--- config.mk ---
export PLATFORM = ihp-sg13g2
export DESIGN_NAME = seg_scan_ctrl
export DESIGN_NICKNAME = d
export VERILOG_FILES = /design/src/rtl/seg_scan_ctrl.sv
export SDC_FILE = /design/constraint.sdc
export NUM_CORES = 1
export LEC_CHECK = 0
export BUFFER_PORTS_ARGS = -buffer_cell sg13g2_buf_2
export CAP_MARGIN = 20
export CORE_MARGIN = 25
export CORE_UTILIZATION = 25
export DETAILED_ROUTE_END_ITERATION = 6
export PLACE_DENSITY_LB_ADDON = 0.08
export SLEW_MARGIN = 20
export SYNTH_ARGS = -nofsm -noshare
export SYNTH_HDL_FRONTEND = slang
export SYNTH_SLANG_ARGS = --single-unit
--- constraint.sdc ---
create_clock -name clk -period 1.6 [get_ports clk]
set_clock_uncertainty 0.1 [all_clocks]
set_input_delay 0.08 -clock clk [delete_from_list [all_inputs] [get_ports clk]]
set_output_delay 0.08 -clock clk [all_outputs]
set_load 0.05 [all_outputs]
--- src/rtl/seg_scan_ctrl.sv ---
// Time-multiplexed N-digit seven-segment scan controller with slot blanking,
// leading-zero suppression and a frame-synchronised shadow register.
module seg_scan_ctrl #(
  parameter int DIGITS    = 4,
  parameter int PRESCALE  = 100000,
  parameter int BLANK_CYC = 64
) (
  input  logic                  clk,
  input  logic                  rst_n,
  input  logic [4*DIGITS-1:0]   value,
  input  logic [DIGITS-1:0]     dp_in,
  input  logic [DIGITS-1:0]     dig_en,
  input  logic                  lz_sup,
  input  logic                  load,
  output logic [DIGITS-1:0]     an,
  output logic [6:0]            seg,
  output logic                  dp,
  output logic                  frame_start
);

  localparam int PW = $clog2(PRESCALE);
  localparam int IW = (DIGITS > 1) ? $clog2(DIGITS) : 1;

  logic [PW-1:0]          p;
  logic [IW-1:0]          i;
  logic                   slot_end;
  logic                   boundary;
  logic                   wrap_d;

  logic [4*DIGITS-1:0]    sh_val;
  logic [DIGITS-1:0]      sh_dp;
  logic [DIGITS-1:0]      sh_en;
  logic                   sh_lz;
  logic                   pending;

  logic [4*DIGITS-1:0]    act_val;
  logic [DIGITS-1:0]      act_dp;
  logic [DIGITS-1:0]      act_en;
  logic                   act_lz;

  logic [DIGITS-1:0]      suppressed;
  logic                   zero_run;
  logic [3:0]             nib;
  logic                   lit;
  logic [DIGITS-1:0]      an_nxt;
  logic [6:0]             seg_nxt;
  logic                   dp_nxt;

  function automatic logic [6:0] glyph(input logic [3:0] n);
    logic [6:0] g;
    case (n)
      4'h0: g = 7'b1000000;
      4'h1: g = 7'b1111001;
      4'h2: g = 7'b0100100;
      4'h3: g = 7'b0110000;
      4'h4: g = 7'b0011001;
      4'h5: g = 7'b0010010;
      4'h6: g = 7'b0000010;
      4'h7: g = 7'b1111000;
      4'h8: g = 7'b0000000;
      4'h9: g = 7'b0010000;
      4'hA: g = 7'b0001000;
      4'hB: g = 7'b0000011;
      4'hC: g = 7'b1000110;
      4'hD: g = 7'b0100001;
      4'hE: g = 7'b0000110;
      default: g = 7'b0001110;
    endcase
    return g;
  endfunction

  assign slot_end = (p == PW'(PRESCALE - 1));
  assign boundary = slot_end && (i == IW'(DIGITS - 1));

  always_ff @(posedge clk or negedge rst_n) begin
    if (!rst_n) begin
      p <= '0;
      i <= '0;
    end else if (slot_end) begin
      p <= '0;
      i <= boundary ? '0 : i + 1'b1;
    end else begin
      p <= p + 1'b1;
    end
  end

  // Transfer reads the pre-load shadow, so a load on the boundary waits a frame.
  always_ff @(posedge clk or negedge rst_n) begin
    if (!rst_n) begin
      sh_val  <= '0;
      sh_dp   <= '0;
      sh_en   <= '0;
      sh_lz   <= 1'b0;
      pending <= 1'b0;
      act_val <= '0;
      act_dp  <= '0;
      act_en  <= '0;
      act_lz  <= 1'b0;
    end else begin
      if (boundary && pending) begin
        act_val <= sh_val;
        act_dp  <= sh_dp;
        act_en  <= sh_en;
        act_lz  <= sh_lz;
        pending <= 1'b0;
      end
      if (load) begin
        sh_val  <= value;
        sh_dp   <= dp_in;
        sh_en   <= dig_en;
        sh_lz   <= lz_sup;
        pending <= 1'b1;
      end
    end
  end

  always_comb begin
    zero_run   = 1'b1;
    suppressed = '0;
    for (int k = DIGITS - 1; k >= 0; k--) begin
      zero_run = zero_run && (act_val[4*k +: 4] == 4'h0);
      if (k > 0) suppressed[k] = act_lz && zero_run;
    end
    nib     = act_val[4*i +: 4];
    lit     = (int'(p) >= BLANK_CYC) && act_en[i] && !suppressed[i];
    an_nxt  = lit ? ~(DIGITS'(1) << i) : '1;
    seg_nxt = lit ? glyph(nib) : 7'h7F;
    dp_nxt  = lit ? ~act_dp[i] : 1'b1;
  end

  // frame_start is delayed to line up with the first registered output of slot 0.
  always_ff @(posedge clk or negedge rst_n) begin
    if (!rst_n) begin
      an          <= '1;
      seg         <= 7'h7F;
      dp          <= 1'b1;
      wrap_d      <= 1'b0;
      frame_start <= 1'b0;
    end else begin
      an          <= an_nxt;
      seg         <= seg_nxt;
      dp          <= dp_nxt;
      wrap_d      <= boundary;
      frame_start <= wrap_d;
    end
  end

endmodule
After elaboration in Yosys (flattened, before gate mapping)
Memories as Yosys holds them, arrays and structs flattened. Cells that the tools add are included.

Flip-flop bits (word level): 84. ROM bits: 112. Input bits: 28. Output and inout bits: 13. Word-level logic and storage cells: 54. Memories: 1.

Memories: (name not given) (depth 16, bits a word 7, read ports 1, clocked after Yosys merged registers in 0, write ports 0, line 51) `case (n)`.

Add/subtract/negate cells: 2. Order comparisons: 2. Equal/unequal tests: 2. Shift-type cells: 2. Muxes and demuxes: 13. Bitwise operators: 2. Reductions and logical operators: 14.

Operators by type and width (count): adder 17 x 1 -> 17 bit (second input constant) (1); equality test 17 bit (second input constant) (1); >= comparator 17 x 7 -> 1 bit (second input constant) (1); two-way mux 17 bit (1); variable part select 16 x 5 -> 4 bit (1); logical NOT 4 bit (3); logical AND 1 bit (9); two-way mux 7 bit (1); binary-select mux 1 bit (select 2 bit) (3); two-way mux 1 bit (6); two-way mux 4 bit (1); inverter 4 bit (1); left shift 1 x 2 -> 4 bit (first input constant) (1); less-than comparator 2 x 3 -> 1 bit (second input constant) (1); adder 2 x 1 -> 2 bit (second input constant) (1); equality test 2 bit (second input constant) (1); two-way mux 2 bit (1); nonzero test 2 bit (1); logical NOT 1 bit (1); inverter 1 bit (1).

Longest topological paths before layout
Gate-level depths: netlist of run 1.

Depth in word-level cells: 9. Mapped depth: 8.

Least setup slack after synthesis of run 1
OpenSTA, ideal clock, no wires.

Kind: reg-to-reg. Start point: register p[1]. End point: register act_val[14]. Library setup time: 122 ps. Data arrival time: 1337 ps. Required time: 1378 ps. Path slack: 41 ps. Cell stages (with the launch flop): 9. Path buffers: 3. Clock period less this slack: 1559 ps. Cells stage by stage: dfrbpq_1 > and4_1 > buf_8 > nand2_2 > nor4_2 > and4_1 > buf_8 > buf_16 > mux2_1.

Cells in the longest elaborated chain, start to end: 3.

Ends and longest elaborated chain: start, declared (line 24) `logic [PW-1:0] p;`; start signal, assigned (line 83) `p <= p + 1'b1;`; equality test 17 bit (line 72) `assign slot_end = (p == PW'(PRESCALE - 1));`; logical AND 1 bit (line 73) `assign boundary = slot_end && (i == IW'(DIGITS - 1));`; logical AND 1 bit (line 100) `if (boundary && pending) begin`; end signal, assigned (line 101) `act_val <= sh_val;`; end, declared (line 36) `logic [4*DIGITS-1:0] act_val;`.

No other way between the ends. A chain may end at the register's enable or synchronous reset.

Worst setup path in the final report of run 1
Start point: register p[12]. End point: register act_val[2].

Same word-level chain as after synthesis.

==> metrics.md, run 1 <==
| Metric | Value |
|---|---|
| Outcome | finished, violations left |
| Violated checks | max-fanout violations |
| Vias/cell | 5.68 |
| Slew Viols, Final | 0 |
| Port bufs | 40 |
| Ports | 41 |
| Die area | 45500 um2 |
| Max-fanout violation count | 1 |
| Antenna viol nets, final | 0 |
| Area growth syn-to-layout | 27.3% |
| Max cap viols | 0 |
| Setup TNS | 0 ns |
| Routed wl Metal3 | 5.53 mm |
| Clock Latency Late Sink | 0.30 ns |
| Cell row count | 42 |
| Vias in the first global route | 2518 |
| Overflow after GRT | 0 |
| Metal4 wire length | 13 um |
| Power Density | 619 nW/um2 |
| Via Count | 2243 |
| Htree depth | 4 |
| Worst Path Required | 1.68 ns |
| Max incr delay on CP | 0.21 ns |
| Critical Path End Type | flip-flop |
| Num CTS Buffers | 17 |
| Antenna diodes | 0 |
| Die Width | 213 um |
| Detailed-route DRC error count | 0 |
| Dominant cells by area after synthesis | dfrbpq_1, mux2_1, mux4_1 |
| Synth Instances | 275 |
| WHS | 0.0917 ns |
| Die H | 213 um |
| Clock root buffer master | buf_8 |
| Register area share after synthesis | 0.617 |
| Worst EP arrival | 1.55 ns |
| GR Util All Layers | 0.0345 |
| Initial antenna violation count | 0 |
| Max Clock Freq | 679 MHz |
| Tapcell Cnt | 0 |
| Delay-heaviest family, CP | simple AND/OR/NAND/NOR gates |
| # setup viols final | 0 |
| Yosys reg bits | 84 |
| First-pass GRT wire length | 17.0 mm |
| Synth Cell Area | 6660 um2 |
| Netlist cell types | 30 |
| Share of cells above drive strength 1 | 0.177 |
| Pleak | 1140 nW |
| Crit path buf inv count | 2 |
| Wire per inst | 27.6 um |
| Tcrit/Tclk final | 0.920 |
| Dpl hpwl | 8.39 mm |
| Placeable Area | 25800 um2 |
| Minimum clock period | 1.47 ns |
| CTS tree | built |
| Commonest non-fill, non-tap cells in the layout | dfrbpq_1, mux2_1, buf_2 |
| Slew margin rel. | 0.892 |
| # nets final | 413 |
| Reg clk slew, reported paths | 0.03 ns |
| Syn Area/Cell | 24.2 um2 |
| CTS sink cnt | 84 |
| Max FO, Critical Path | 6 |
| First DRT Iteration DRCs | 65 |
| DRT Wirelength | 10.9 mm |
| 1st-pass router iterations | 4 |
| CTS max path bufs | 2 |
| R2r setup slk | 0.13 ns |
| CP startpoint kind | flip-flop |
| Starting Density | 0.258 |
| Tightest Pin Transition | 0.271 ns |
| Most used cell along the critical path | nor4_2 |
| RSZ-0062 raised after global routing | false |
| Top-area cell type share of the netlist area | 0.617 |
| Maximum vdd drop | 0.00460 V |
| Critical path type | reg -> reg |
| Largest net degree at the start of global routing | 17 |
| Crit-path slowest cell | dfrbpq_1 |
| Yosys Warn Count | 1 |
| Metal2 wire length | 5.37 mm |
| Worst hold path type | reg -> reg |
| Worst-path cell chain | nor4_2 > nand2_1 > nor4_2 > and4_1 > buf_8 > buf_4 > mux2_1 |
| Leading cell type in the layout, fill and taps excluded | dfrbpq_1 |
| Hold Violations, Final | 0 |
| Synthesized net count | 303 |
| Final GP Congestion | 0.496 |
| Tot Pwr | 5.25 mW |
| Area leader, netlist | dfrbpq_1 |
report_power, final:
group	total [mW]	internal, mW	switching [mW]
sequential	2.90	2.88	0.0219
combinational	0.158	0.106	0.0512
clock	2.19	1.52	0.675
path summary, 6_finish.rpt:
check,startpoint,end,depth (start not counted)
setup / recovery,p[12],act_val[2],7
hold / removal,wrap_d,frame_start,0
setup reg to reg,p[12],act_val[2],7
hold reg to reg,wrap_d,frame_start,0
max in group asynchronous,rst_n,wrap_d,4
min in group asynchronous,rst_n,sh_val[11],2
per-stage QoR:
stage          utilization  area, um2  std cells  setup WS, ns
2_1_floorplan            -       6660        275        0.0412
3_3_place_gp         0.276       7140        333         0.120
3_5_place_dp         0.276       7140        333        0.0897
4_1_cts              0.327       8460        393        0.0623
5_1_grt              0.328       8490        395        0.0213
6_report             0.328       8490        395         0.128
registers in the layout, summed over array words and instances (netlist names):
register	count
sh_dp	4
act_val	16
act_lz	1
sh_lz	1
dp	1
sh_val	16
i	2
act_dp	4
pending	1
seg	7
sh_en	4
an	4
act_en	4
p	17
frame_start	1
wrap_d	1
synth_stat cells:
library cell / instances
a21o_1: 1
a21oi_1: 2
a221oi_1: 4
and2_1: 5
and3_1: 2
and4_1: 4
buf_1: 9
buf_16: 2
buf_2: 2
buf_8: 2
dfrbpq_1: 84
inv_1: 19
mux2_1: 52
mux4_1: 6
nand2_1: 12
nand2_2: 2
nand2b_1: 2
nand3_1: 4
nand3b_1: 1
nand4_1: 2
nor2_1: 12
nor2b_1: 3
nor3_1: 9
nor4_1: 6
nor4_2: 1
o21ai_1: 5
or2_1: 2
or4_1: 2
xnor2_1: 10
xor2_1: 8
final cells by class:
type                       count  area (um2)
inverter                      19         103
multi-input combinational    157        2240
timing repair buffer         106        1220
clock buffer                  17         749
sequential                    84        4120
fill                        1642       17300
clock inverter                12        65.3
worst register-to-register path, delay by kind of cell, from the launching register on:
family | cells | stage delay [ns]
AND/OR/NAND/NOR | 4 | 0.68
buffers and inverters | 2 | 0.21
flip-flops | 1 | 0.21
multiplexers | 1 | 0.16
routing by layer:
| metal | GRT usage | vias to the layer above | share of wire |
|---|---|---|---|
| Metal5 | 0 | - | 0 |
| Metal4 | 0 | 0 | 0.0012 |
| Metal3 | 0.0643 | 6 | 0.51 |
| Metal2 | 0.0744 | 971 | 0.49 |
| Metal1 | - | 1266 | - |
cells by family (layout without fill, tap and decap cells):
kind of cell | Yosys count | count (layout) | synth area share
mux | 58 | 58 | 0.176
simple gates | 69 | 69 | 0.0986
buf+inv | 34 | 154 | 0.0487
compound gates | 12 | 12 | 0.0201
flops | 84 | 84 | 0.617
xor+xnor | 18 | 18 | 0.0392
repair_timing:
| action | in CTS | in global routing |
|---|---|---|
| setup buffers | 0 | 2 |
| gates resized for setup | 0 | 2 |
| hold buffers | 31 | 0 |
| hold endpoints to repair | 28 | 0 |
| endpoints found under the setup margin | 0 | 8 |
No activity file was read; power rests on OpenSTA's default activity.
==> inputs of run 2 (changes only) <==
Settings changed: CORE_MARGIN 25 to unset, PLACE_DENSITY set to 0.51, PLACE_DENSITY_LB_ADDON 0.08 to unset.
Clock period 1.6 ns to 1.4 ns, I/O delays scaled along.
==> metrics.md, run 2 (same netlist as run 1, synthesis figures left out) <==
| Metric | Value |
|---|---|
| Reg clk slew, reported paths | 0.03 ns |
| Max cap viols | 0 |
| Commonest non-fill, non-tap cells in the layout | dfrbpq_1, buf_1, mux2_1 |
| Maximum vdd drop | 0.0119 V |
| Port bufs | 40 |
| Initial antenna violation count | 0 |
| First DRT Iteration DRCs | 106 |
| # nets final | 441 |
| Largest net degree at the start of global routing | 17 |
| Slew margin rel. | 0.897 |
| Share of cells above drive strength 1 | 0.185 |
| CP startpoint kind | flip-flop |
| Max Clock Freq | 718 MHz |
| Tot Pwr | 6.05 mW |
| Antenna diodes | 0 |
| # setup viols final | 0 |
| Via Count | 2345 |
| Overflow after GRT | 0 |
| GR Util All Layers | 0.0392 |
| Worst hold path startpoint | wrap_d |
| Worst R2R End | act_val[11] |
| Worst hold path type | reg -> reg |
| Leading cell type in the layout, fill and taps excluded | dfrbpq_1 |
| FILL cells | 1621 |
| Biggest register | p |
| Vias in the first global route | 2680 |
| RSZ-0062 raised after global routing | true |
| Tightest Pin Transition | 0.258 ns |
| WHS | 0.0959 ns |
| Slew Viols, Final | 0 |
| Tcrit/Tclk final | 0.995 |
| First-pass GRT wire length | 17.3 mm |
| Starting Density | 0.258 |
| FF-to-FF path depth | 7 |
| Post-Place Cell Area | 7250 um2 |
| FF-to-FF Start | p[1] |
| Antenna viol nets, final | 0 |
| Largest register FFs | 17 |
| Critical path type | reg -> reg |
| Wire per inst | 25.2 um |
| Post-route cell area | 8770 um2 |
| Ports | 41 |
| Outcome | finished, violations left |
| Internal power | 5.18 mW |
| CTS tree | built |
| Clock Latency Late Sink | 0.29 ns |
| Regs by FF count | p (17), act_val (16), sh_val (16) |
| Max-fanout violation count | 1 |
| Power Density | 689 nW/um2 |
| Vias/cell | 5.50 |
| Die H | 198 um |
| Tapcell Cnt | 0 |
| Htree depth | 4 |
| Switch Pwr | 0.869 mW |
| Switch share | 0.144 |
| Final core occ | 0.340 |
| CTS sink cnt | 84 |
| Die Width | 198 um |
| Critical Path End Type | flip-flop |
| Combinational power share | 0.031 |
| Pleak | 1130 nW |
| Area growth syn-to-layout | 31.6% |
| Detailed-route DRC error count | 0 |
| Worst EP arrival | 1.47 ns |
| Hold-critical path depth | 0 |
| Final GP Congestion | 0.474 |
| Cell row count | 42 |
| Sequential power share | 0.549 |
| Die area | 39300 um2 |
| DRT Wirelength | 10.7 mm |
| R2r setup slk | 0.007 ns |
| Hold Crit Endpoint | frame_start |
| Violated checks | max-fanout violations |
| Hold Violations, Final | 0 |
| Placeable Area | 25800 um2 |
| Clock root buffer master | buf_8 |
| Minimum clock period | 1.39 ns |
| Worst Path Required | 1.47 ns |
| Dpl hpwl | 8.05 mm |
| Clock power share | 0.420 |
| Num CTS Buffers | 17 |
| CTS max path bufs | 2 |
| Max FO, Critical Path | 8 |
| CP startpoint | p[1] |
| 1st-pass router iterations | 4 |
run 2: cell types whose count changed in the layout (fill, tap and decap cells not counted), sizes merged:
cell,before,now
buf,92,123
run 2: stage by stage:
step / cells / setup slack [ns] / TNS [ns]
2_1_floorplan: 275 / -0.110 / -2.38
3_3_place_gp: 352 / -0.0296 / -0.314
3_5_place_dp: 354 / -0.214 / -3.61
4_1_cts: 423 / -0.00952 / -0.0278
5_1_grt: 426 / -0.0693 / -1.07
6_report: 426 / 0.00683 / 0
run 2: how the worst max path moves through the flow:
| stage | endpoint | slack [ns] | depth (start not counted) |
|---|---|---|---|
| global route | act_val[1] | -0.07 | 7 |
| finish | act_val[11] | 0.007 | 7 |
| detailed placement | act_val[11] | -0.21 | 7 |
| floorplan | act_val[14] | -0.11 | 8 |
| CTS | act_val[10] | -0.01 | 6 |
| global placement | act_val[5] | -0.03 | 6 |
run 2: critical path, stage by stage (launching register included):
cell and delay [ns]:
dfrbpq_1 0.18, and4_1 0.18, nand2_2 0.07, nor4_2 0.16, and4_2 0.26, buf_8 0.10
buf_16 0.07, mux2_1 0.15
run 2: metal layers:
layer | GRT usage | wire length [um] | up-vias | part of all wire
Metal2 | 0.0905 | 5590 | 1011 | 0.52
Metal4 | 0 | 66 | 0 | 0.0062
Metal5 | 0 | 0 | - | 0
Metal3 | 0.0682 | 5060 | 18 | 0.47
Metal1 | - | - | 1316 | -
run 2: final cells by class:
class / instances / area [um2] / share of cell area
inverters: 19 / 103 / 0.0118
repair buffers: 134 / 1470 / 0.167
clock inverters: 12 / 65.3 / 0.00745
clock buffers: 20 / 771 / 0.0879
flip-flops and latches: 84 / 4120 / 0.470
multi-input cells: 157 / 2250 / 0.256
run 2: power by group through the flow:
| stage | clock (mW) | sequential (mW) | combinational [mW] |
|---|---|---|---|
| final | 2.54 | 3.32 | 0.185 |
| after global routing | 2.68 | 3.33 | 0.202 |
| after CTS | 2.60 | 3.32 | 0.189 |
| after detailed placement | 0 | 3.35 | 0.129 |
| after global placement | 0 | 3.35 | 0.126 |
| after floorplan | 0 | 3.34 | 0.0539 |
run 2: timing repair:
item,in CTS,in global routing
setup buffers,6,3
gates cloned,0,0
setup endpoints to repair,24,39
hold buffers,31,0
hold endpoints to repair,28,0
resized for setup,9,5
pin swaps,5,4
